[src/rtl/uart_rx_byte_if.sv]
// uart_rx_byte_if: parallel-side bundle of the UART byte receiver.
//   o_data       received byte, held until the next good frame
//   o_valid      1-cycle strobe, o_data holds a good frame
//   o_frame_err  1-cycle strobe, stop bit sampled low
//   o_busy       high while a frame is in progress (start detect .. back in IDLE)
//   o_parity_err 1-cycle strobe with o_valid on even-parity mismatch
//                (present only when UART_RX_PARITY_EN is defined)
// Modports: master = receiver (drives), slave = byte consumer (reads).
interface uart_rx_byte_if #(
  parameter int unsigned DATA_BITS = 8
);
  logic [DATA_BITS-1:0] o_data;
  logic                 o_valid;
  logic                 o_frame_err;
  logic                 o_busy;
`ifdef UART_RX_PARITY_EN
  logic                 o_parity_err;
`endif

  modport master (
    output o_data,
    output o_valid,
    output o_frame_err,
`ifdef UART_RX_PARITY_EN
    output o_parity_err,
`endif
    output o_busy
  );

  modport slave (
    input o_data,
    input o_valid,
    input o_frame_err,
`ifdef UART_RX_PARITY_EN
    input o_parity_err,
`endif
    input o_busy
  );
endinterface

[src/rtl/uart_rx_byte.sv]
// uart_rx_byte: UART receiver, async serial line -> parallel byte + 1-cycle strobe.
// Frame is 8N1 by default; defining UART_RX_PARITY_EN makes it 8E1 and adds
// o_parity_err to the interface. Mid-bit sampling, start-bit glitch rejection,
// framing-error detection with a break wait until the line returns high.
// Ports:
//   clk         system clock, rising edge
//   rst_n       asynchronous reset, active-low
//   iRx_serial  async serial input, idle high
//   rx_o        uart_rx_byte_if.master: o_data, o_valid, o_frame_err, o_busy
//               (+ o_parity_err with UART_RX_PARITY_EN)
module uart_rx_byte #(
  parameter int unsigned CLK_FREQ  = 50_000_000,
  parameter int unsigned BAUD      = 115200,
  parameter int unsigned DATA_BITS = 8
) (
  input  logic             clk,
  input  logic             rst_n,
  input  logic             iRx_serial,
  uart_rx_byte_if.master   rx_o
);

  localparam int unsigned CLKS_PER_BIT = CLK_FREQ / BAUD;
  localparam int unsigned CNT_W        = $clog2(CLKS_PER_BIT);
  localparam int unsigned IDX_W        = $clog2(DATA_BITS);

  localparam logic [CNT_W-1:0] CNT_HALF = CNT_W'(CLKS_PER_BIT / 2 - 1);
  localparam logic [CNT_W-1:0] CNT_LAST = CNT_W'(CLKS_PER_BIT - 1);
  localparam logic [IDX_W-1:0] IDX_LAST = IDX_W'(DATA_BITS - 1);

`ifdef UART_RX_PARITY_EN
  typedef enum logic [2:0] {
    IDLE, START, DATA, PARITY, STOP, BREAK
  } state_e;
`else
  typedef enum logic [2:0] {
    IDLE, START, DATA, STOP, BREAK
  } state_e;
`endif

  state_e               state_q, state_d;
  logic [CNT_W-1:0]     clk_cnt_q, clk_cnt_d;
  logic [IDX_W-1:0]     bit_idx_q, bit_idx_d;
  logic [DATA_BITS-1:0] shift_q, shift_d;
  logic [DATA_BITS-1:0] data_q, data_d;
  logic                 valid_q, valid_d;
  logic                 frame_err_q, frame_err_d;
  logic                 busy_q, busy_d;
`ifdef UART_RX_PARITY_EN
  logic                 par_bit_q, par_bit_d;
  logic                 parity_err_q, parity_err_d;
`endif

  // Two-flop synchronizer; preset to idle-high so reset never looks like a start bit
  logic sync1_q, sync2_q;
  logic rx_s;

  always_ff @(posedge clk or negedge rst_n) begin
    if (!rst_n) begin
      sync1_q <= 1'b1;
      sync2_q <= 1'b1;
    end else begin
      sync1_q <= iRx_serial;
      sync2_q <= sync1_q;
    end
  end

  assign rx_s = sync2_q;

  // State and output registers
  always_ff @(posedge clk or negedge rst_n) begin
    if (!rst_n) begin
      state_q      <= IDLE;
      clk_cnt_q    <= '0;
      bit_idx_q    <= '0;
      shift_q      <= '0;
      data_q       <= '0;
      valid_q      <= 1'b0;
      frame_err_q  <= 1'b0;
      busy_q       <= 1'b0;
`ifdef UART_RX_PARITY_EN
      par_bit_q    <= 1'b0;
      parity_err_q <= 1'b0;
`endif
    end else begin
      state_q      <= state_d;
      clk_cnt_q    <= clk_cnt_d;
      bit_idx_q    <= bit_idx_d;
      shift_q      <= shift_d;
      data_q       <= data_d;
      valid_q      <= valid_d;
      frame_err_q  <= frame_err_d;
      busy_q       <= busy_d;
`ifdef UART_RX_PARITY_EN
      par_bit_q    <= par_bit_d;
      parity_err_q <= parity_err_d;
`endif
    end
  end

  // Next-state and output logic. The start bit is confirmed at half a bit,
  // so every later sample taken one full bit on lands mid-bit.
  always_comb begin
    state_d      = state_q;
    clk_cnt_d    = clk_cnt_q;
    bit_idx_d    = bit_idx_q;
    shift_d      = shift_q;
    data_d       = data_q;
    valid_d      = 1'b0;
    frame_err_d  = 1'b0;
`ifdef UART_RX_PARITY_EN
    par_bit_d    = par_bit_q;
    parity_err_d = 1'b0;
`endif

    unique case (state_q)
      IDLE: begin
        clk_cnt_d = '0;
        if (!rx_s) begin
          state_d = START;
        end
      end

      START: begin
        if (clk_cnt_q == CNT_HALF) begin
          clk_cnt_d = '0;
          if (!rx_s) begin
            state_d   = DATA;
            bit_idx_d = '0;
          end else begin
            // Line went back high before mid-start: treat as a glitch
            state_d = IDLE;
          end
        end else begin
          clk_cnt_d = clk_cnt_q + CNT_W'(1);
        end
      end

      DATA: begin
        if (clk_cnt_q == CNT_LAST) begin
          clk_cnt_d          = '0;
          shift_d[bit_idx_q] = rx_s;
          if (bit_idx_q == IDX_LAST) begin
`ifdef UART_RX_PARITY_EN
            state_d = PARITY;
`else
            state_d = STOP;
`endif
          end else begin
            bit_idx_d = bit_idx_q + IDX_W'(1);
          end
        end else begin
          clk_cnt_d = clk_cnt_q + CNT_W'(1);
        end
      end

`ifdef UART_RX_PARITY_EN
      PARITY: begin
        if (clk_cnt_q == CNT_LAST) begin
          clk_cnt_d = '0;
          par_bit_d = rx_s;
          state_d   = STOP;
        end else begin
          clk_cnt_d = clk_cnt_q + CNT_W'(1);
        end
      end
`endif

      STOP: begin
        if (clk_cnt_q == CNT_LAST) begin
          clk_cnt_d = '0;
          if (rx_s) begin
            data_d  = shift_q;
            valid_d = 1'b1;
`ifdef UART_RX_PARITY_EN
            // Even parity: received bit must equal XOR of the data bits
            parity_err_d = par_bit_q ^ (^shift_q);
`endif
            state_d = IDLE;
          end else begin
            frame_err_d = 1'b1;
            state_d     = BREAK;
          end
        end else begin
          clk_cnt_d = clk_cnt_q + CNT_W'(1);
        end
      end

      BREAK: begin
        // Line held low after a bad stop bit: wait for it to return idle
        clk_cnt_d = '0;
        if (rx_s) begin
          state_d = IDLE;
        end
      end

      default: begin
        state_d = IDLE;
      end
    endcase

    busy_d = (state_d != IDLE);
  end

  assign rx_o.o_data      = data_q;
  assign rx_o.o_valid     = valid_q;
  assign rx_o.o_frame_err = frame_err_q;
  assign rx_o.o_busy      = busy_q;
`ifdef UART_RX_PARITY_EN
  assign rx_o.o_parity_err = parity_err_q;
`endif

endmodule

[src/flat_wrapper.sv]
// flat-port wrapper written by rule: the top's interface ports become plain ports
module uart_rx_byte_flat 
#(
  parameter int unsigned CLK_FREQ  = 50_000_000,
  parameter int unsigned BAUD      = 115200,
  parameter int unsigned DATA_BITS = 8
)
  (clk, rst_n, iRx_serial, rx_o_o_data, rx_o_o_valid, rx_o_o_frame_err, rx_o_o_busy);
  uart_rx_byte_if #(.DATA_BITS(DATA_BITS)) rx_o_i ();
  input  logic clk;
  input  logic rst_n;
  input  logic iRx_serial;
  output wire logic [$bits(rx_o_i.o_data)-1:0] rx_o_o_data;
  output wire logic [$bits(rx_o_i.o_valid)-1:0] rx_o_o_valid;
  output wire logic [$bits(rx_o_i.o_frame_err)-1:0] rx_o_o_frame_err;
  output wire logic [$bits(rx_o_i.o_busy)-1:0] rx_o_o_busy;
  assign rx_o_o_data = rx_o_i.o_data;
  assign rx_o_o_valid = rx_o_i.o_valid;
  assign rx_o_o_frame_err = rx_o_i.o_frame_err;
  assign rx_o_o_busy = rx_o_i.o_busy;
  uart_rx_byte #(.CLK_FREQ(CLK_FREQ), .BAUD(BAUD), .DATA_BITS(DATA_BITS)) u_core (.clk(clk), .rst_n(rst_n), .iRx_serial(iRx_serial), .rx_o(rx_o_i));
endmodule
[config.mk]
export PLATFORM = ihp-sg13g2
export DESIGN_NAME = uart_rx_byte_flat
export DESIGN_NICKNAME = d
export VERILOG_FILES = /design/src/rtl/uart_rx_byte_if.sv /design/src/rtl/uart_rx_byte.sv /design/src/flat_wrapper.sv
export SDC_FILE = /design/constraint.sdc
export NUM_CORES = 1
export LEC_CHECK = 0
export ABC_AREA = 1
export BUFFER_PORTS_ARGS = -buffer_cell sg13g2_buf_4
export CORE_MARGIN = 17
export CORE_UTILIZATION = 43
export DETAILED_ROUTE_END_ITERATION = 10
export GPL_ROUTABILITY_DRIVEN = 0
export SYNTH_ARGS = -nofsm -noshare
export SYNTH_HDL_FRONTEND = slang
export SYNTH_SLANG_ARGS = --single-unit
[constraint.sdc]
create_clock -name clk -period 2.2 [get_ports clk]
set_input_delay 0.22 -clock clk [delete_from_list [all_inputs] [get_ports clk]]
set_output_delay 0.22 -clock clk [all_outputs]
set_load 0.01 [all_outputs]
Yosys cells after proc, flatten, opt, wreduce, memory -nomap -nowiden
Index checks and enable logic that the tools add are counted.

word-level totals
  word-level logic and storage cells = 61
  bits in registers = 36

operators by class
  multiplexer cells = 26
  magnitude comparators = 2
  $add $sub $neg = 2
  reduce and logical (&&, ||, !) cells = 10
  equality and inequality tests = 11

operators by type and width
  kind                   number
  $mux W3                11
  $pmux W9 S3            1
  $mux W9                2
  $pmux W3 S5            1
  $add A9 B1 Y9 const B  1
  $eq A9 B8 Y1 const B   1
  $eq A9 B9 Y1 const B   1
  $bwmux W8              1
  $mux W1                7
  $eq A3 B2 Y1 const B   2
  $eq A3 B3 Y1 const B   2
  $pmux W3 S2            1
  $reduce_bool A3 Y1     2
  $reduce_and A5 Y1      1
  $lt A3 B4 Y1 const B   1
  $ne A2 B1 Y1 const B   2
  $ne A2 B2 Y1 const B   2
  $reduce_or A2 Y1       2
  $add A3 B1 Y3 const B  1
  $demux W1 S3           1
  $eq A3 B1 Y1 const B   1
  $ge A3 B1 Y1 const B   1
  $logic_not A3 Y1       1
  $reduce_and A3 Y1      1
  other kinds (4)        4

Longest topological paths before layout
  depth after elaboration = 5
  mapped depth = 9

Worst setup path before layout
No wires, ideal clock.

  path type = flip-flop to flip-flop
  start point = register u_core.clk_cnt_q[5]
  end point = register u_core.data_q[0] (netlist: u_core.rx_o.o_data[0])
  cell stages (with the launch flop) = 9
  required time = 2074 ps
  arrival time = 848 ps
  period minus slack after synthesis = 974 ps
  setup slack = 1226 ps
  setup time = 126 ps
  buffers on the path = 2
  cells stage by stage = dfrbpq_1 -> inv_4 -> nor2_2 -> nand2_2 -> nor3_2 -> nand3_1 -> buf_4 -> buf_16 -> o21ai_1

between the ends
  word-level cells in the longest chain between the ends = 2

RTL lines
  what                         line                 text
  start: declaration           uart_rx_byte.sv:41   logic [CNT_W-1:0] clk_cnt_q, clk_cnt_d;
  start signal: assignment     uart_rx_byte.sv:86   clk_cnt_q <= clk_cnt_d;
  $eq A9 B9 Y1                 uart_rx_byte.sv:169  if (clk_cnt_q == CNT_LAST) begin
  $reduce_and A3 Y1 (no line)  --
  end signal: assignment       uart_rx_byte.sv:89   data_q <= data_d;
  end: declaration             uart_rx_byte.sv:44   logic [DATA_BITS-1:0] data_q, data_d;

Every way passes these cells.
A chain may end at the register's enable or synchronous reset.

Worst setup path in the final report
  start point = register u_core.clk_cnt_q[5]
  end point = register u_core.data_q[6] (netlist: u_core.rx_o.o_data[6])

Same word-level chain as after synthesis.

==> run_results.csv <==
group,metric,value,unit
status,outcome,"finished clean",
clock_tree,cts_tree,"built",
power_and_ir_drop,p_leak,242,nW
sta,final_max_slew_viol_count,0,
clock_tree,clk_latency,0.22,ns
floorplanning,initial_core_util,45.9,%
floorplanning,die_h,122,um
routing,antenna_left,0,
floorplanning,n_tap_cell,0,
worst_setup_path,crit_arrival,1.29,ns
clock_tree,cts_inserted_buffers,9,
placement,io_buffers,13,
global_routing,grt.overflow.total,0,
clock_tree,cts_setup_buffers,0,
synth,yosysSeqAreaShare,52.9,%
global_routing,grt_pass1_vias,1515,
sta,slew_headroom,90.8,%
worst_setup_path,path_max_fanout,7,
routing,via_per_inst,5.55,
global_routing,grt_pass1_wl,8220,um
floorplanning,dieArea,14900,sq um
global_routing,grt_max_degree,9,
sta,final-setup-viol-count,0,
worst_setup_path,path_cells,"inv_4 > nor2_2 > nand2_2 > nor3_2 > nand3_1 > buf_1 > o21ai_1",
clock_tree,cts_sinks,36,
cells_and_area,drive_above_1_share,13.8,%
cells_and_area,layout_common_cells,"nand2_1 (55), inv_1 (39), dfrbpq_1 (36)",
clock_tree,cts_resized,0,
sta,hold_viol_final,0,
floorplanning,core-area,7260,sq um
placement,dpl.hpwl,3770,um
synth,synth_area,3340,sq um
clock_tree,clock_path_buffers,2,
clock_tree,cts_root_buf,"buf_4",
floorplanning,die_w,122,um
synth,syn-num-nets,233,
routing,remaining_drc_errors,0,
hold_path,hp-class,"input port to register",
synth,avgSynthCellArea,14.5,sq um
sta,finalSetupTns,0,ns
placement,dp_cells,248,
sta,timing.fmax,0.836,GHz
cells_and_area,finalInstanceArea,3670,sq um
cells_and_area,final_nets,262,
clock_tree,h-tree-depth,3,
floorplanning,row_count,22,
routing,drt_iter0_drc,77,
sta,rsz0062_at_grt,"no",
global_routing,grt_usage,5.08,%
routing,num_vias,1449,
cells_and_area,antenna_cells,0,
worst_setup_path,crit_path_end_kind,"register",
routing,first_pass_iters,4,
worst_setup_path,start_kind,"register",
global_routing,antenna_found_initial,0,
synth,netlist_instances,230,
cells_and_area,synthToLayoutAreaGrowth,9.95,%
sta,min_period,1.20,ns
cells_and_area,fin_cells,261,
routing,totalWireLength,4770,um
cells_and_area,layout_commonest_cell,"nand2_1",
worst_setup_path,cpPeakStageDelay,0.25,ns
clock_tree,path_clk_slew,0.04,ns
sta,period_share,54.4,%
routing,wire_per_inst,18.3,um
synth,yosysWarnings,1,
placement,placed_cell_area,3520,sq um
sta,fin_worst_skew,0.00262,ns
worst_setup_path,worst_path_max_delay_cell,"dfrbpq_1",
synth,synth-seq-cells,36,
power_and_ir_drop,power_density,385,nW/um^2
worst_setup_path,crit_type,"register to register",
worst_setup_path,path_buf_inv,2,
cells_and_area,fin_util,50.5,%
sta,drv_fanout,0,
worst_setup_path,cpLargestDelayFamily,"simple AND/OR/NAND/NOR gates",
sta,tightestPinTransition,0.231,ns
worst_setup_path,required,2.29,ns
flow_run,cap_violations,0,
synth,synth_cell_types,22,
clock_tree,hold_buffers,0,
power_and_ir_drop,peakVddDrop,2100,uV
floorplanning,io_pins,14,
worst reg2reg max path, stage delays in order, from the launching register on:
cell      delay (ns)
dfrbpq_1        0.25
inv_4           0.06
nor2_2          0.05
nand2_2         0.05
nor3_2          0.18
nand3_1         0.22
buf_1           0.17
o21ai_1         0.10
synthesized netlist by cell type:
library cell   n  area share [%]
nand2_2        3            0.98
nand3_1       22             6.0
xnor2_1        1            0.44
a21oi_1        5             1.4
buf_16         1             1.4
nand4_1        1            0.33
nor3_1        12             3.3
buf_1          1            0.22
buf_4          1            0.44
nor2b_1        5             1.4
inv_2          2            0.44
and2_1         1            0.27
dfrbpq_1      36              53
inv_4          2            0.65
nor3_2         2            0.98
nor2_1        22             4.8
nor2_2         5             1.6
inv_1         35             5.7
nand2b_1       1            0.27
and3_1         1            0.38
nand2_1       55              12
o21ai_1       16             4.4
path summary, 6_finish.rpt:
kind | start | end | slack, ns | cells past startpoint
min in group asynchronous | rst_n | u_core.sync1_q | 0.19 | 1
max in group asynchronous | rst_n | u_core.shift_q[7] | 1.52 | 3
worst max register to register | u_core.clk_cnt_q[5] | u_core.rx_o.o_data[6] | 1.00 | 7
worst max-delay path | u_core.clk_cnt_q[5] | u_core.rx_o.o_data[6] | 1.00 | 7
worst min-delay path | iRx_serial | u_core.sync1_q | 0.11 | 2
worst min register to register | u_core.sync1_q | u_core.rx_s | 0.20 | 0
where the power goes:
part,total [mW],switching [mW],internal [mW]
registers,0.990,0.0425,0.947
logic,0.122,0.0723,0.0493
clock network,0.301,0.146,0.155
cell type report:
class	count	area, sq um
clock buffer	9	131
timing repair buffer	21	247
clock inverter	4	21.8
sequential	36	1760
fill	431	3600
multi-input combinational	152	1280
inverter	39	227
metal layers:
metal | global-route usage (%) | part of all wire (%) | routed length, um
Metal5 | 0 | 0 | 0
Metal4 | 0 | 0.90 | 43
Metal3 | 8.64 | 48 | 2270
Metal2 | 12.1 | 52 | 2460
metrics by stage:
stage                     worst slack (ns)  hold WS [ns]  total power [mW]
after global placement                1.05         0.186              1.12
after global routing                 0.831        0.0924              1.47
final                                 1.00         0.112              1.41
after detailed placement              1.01         0.188              1.12
after CTS                            0.995         0.107              1.42
after floorplan                       1.23         0.184              1.08
flip-flops by register name, summed over array words and instances (netlist names):
register,count
u_core.clk_cnt_q,9
u_core.rx_o.o_data,8
u_core.shift_q,8
u_core.bit_idx_q,3
u_core.state_q,3
u_core.rx_o.o_busy,1
u_core.rx_o.o_frame_err,1
u_core.rx_o.o_valid,1
u_core.rx_s,1
u_core.sync1_q,1
cell families after synthesis:
group	Yosys count	synth area share [%]
and+or+nand+nor	130	32.2
DFF	36	52.9
buffers and inverters	42	8.81
AOI/OAI and AO/OA	21	5.71
xor gates and xnor gates	1	0.435
(Power assumes the default switching activity.)
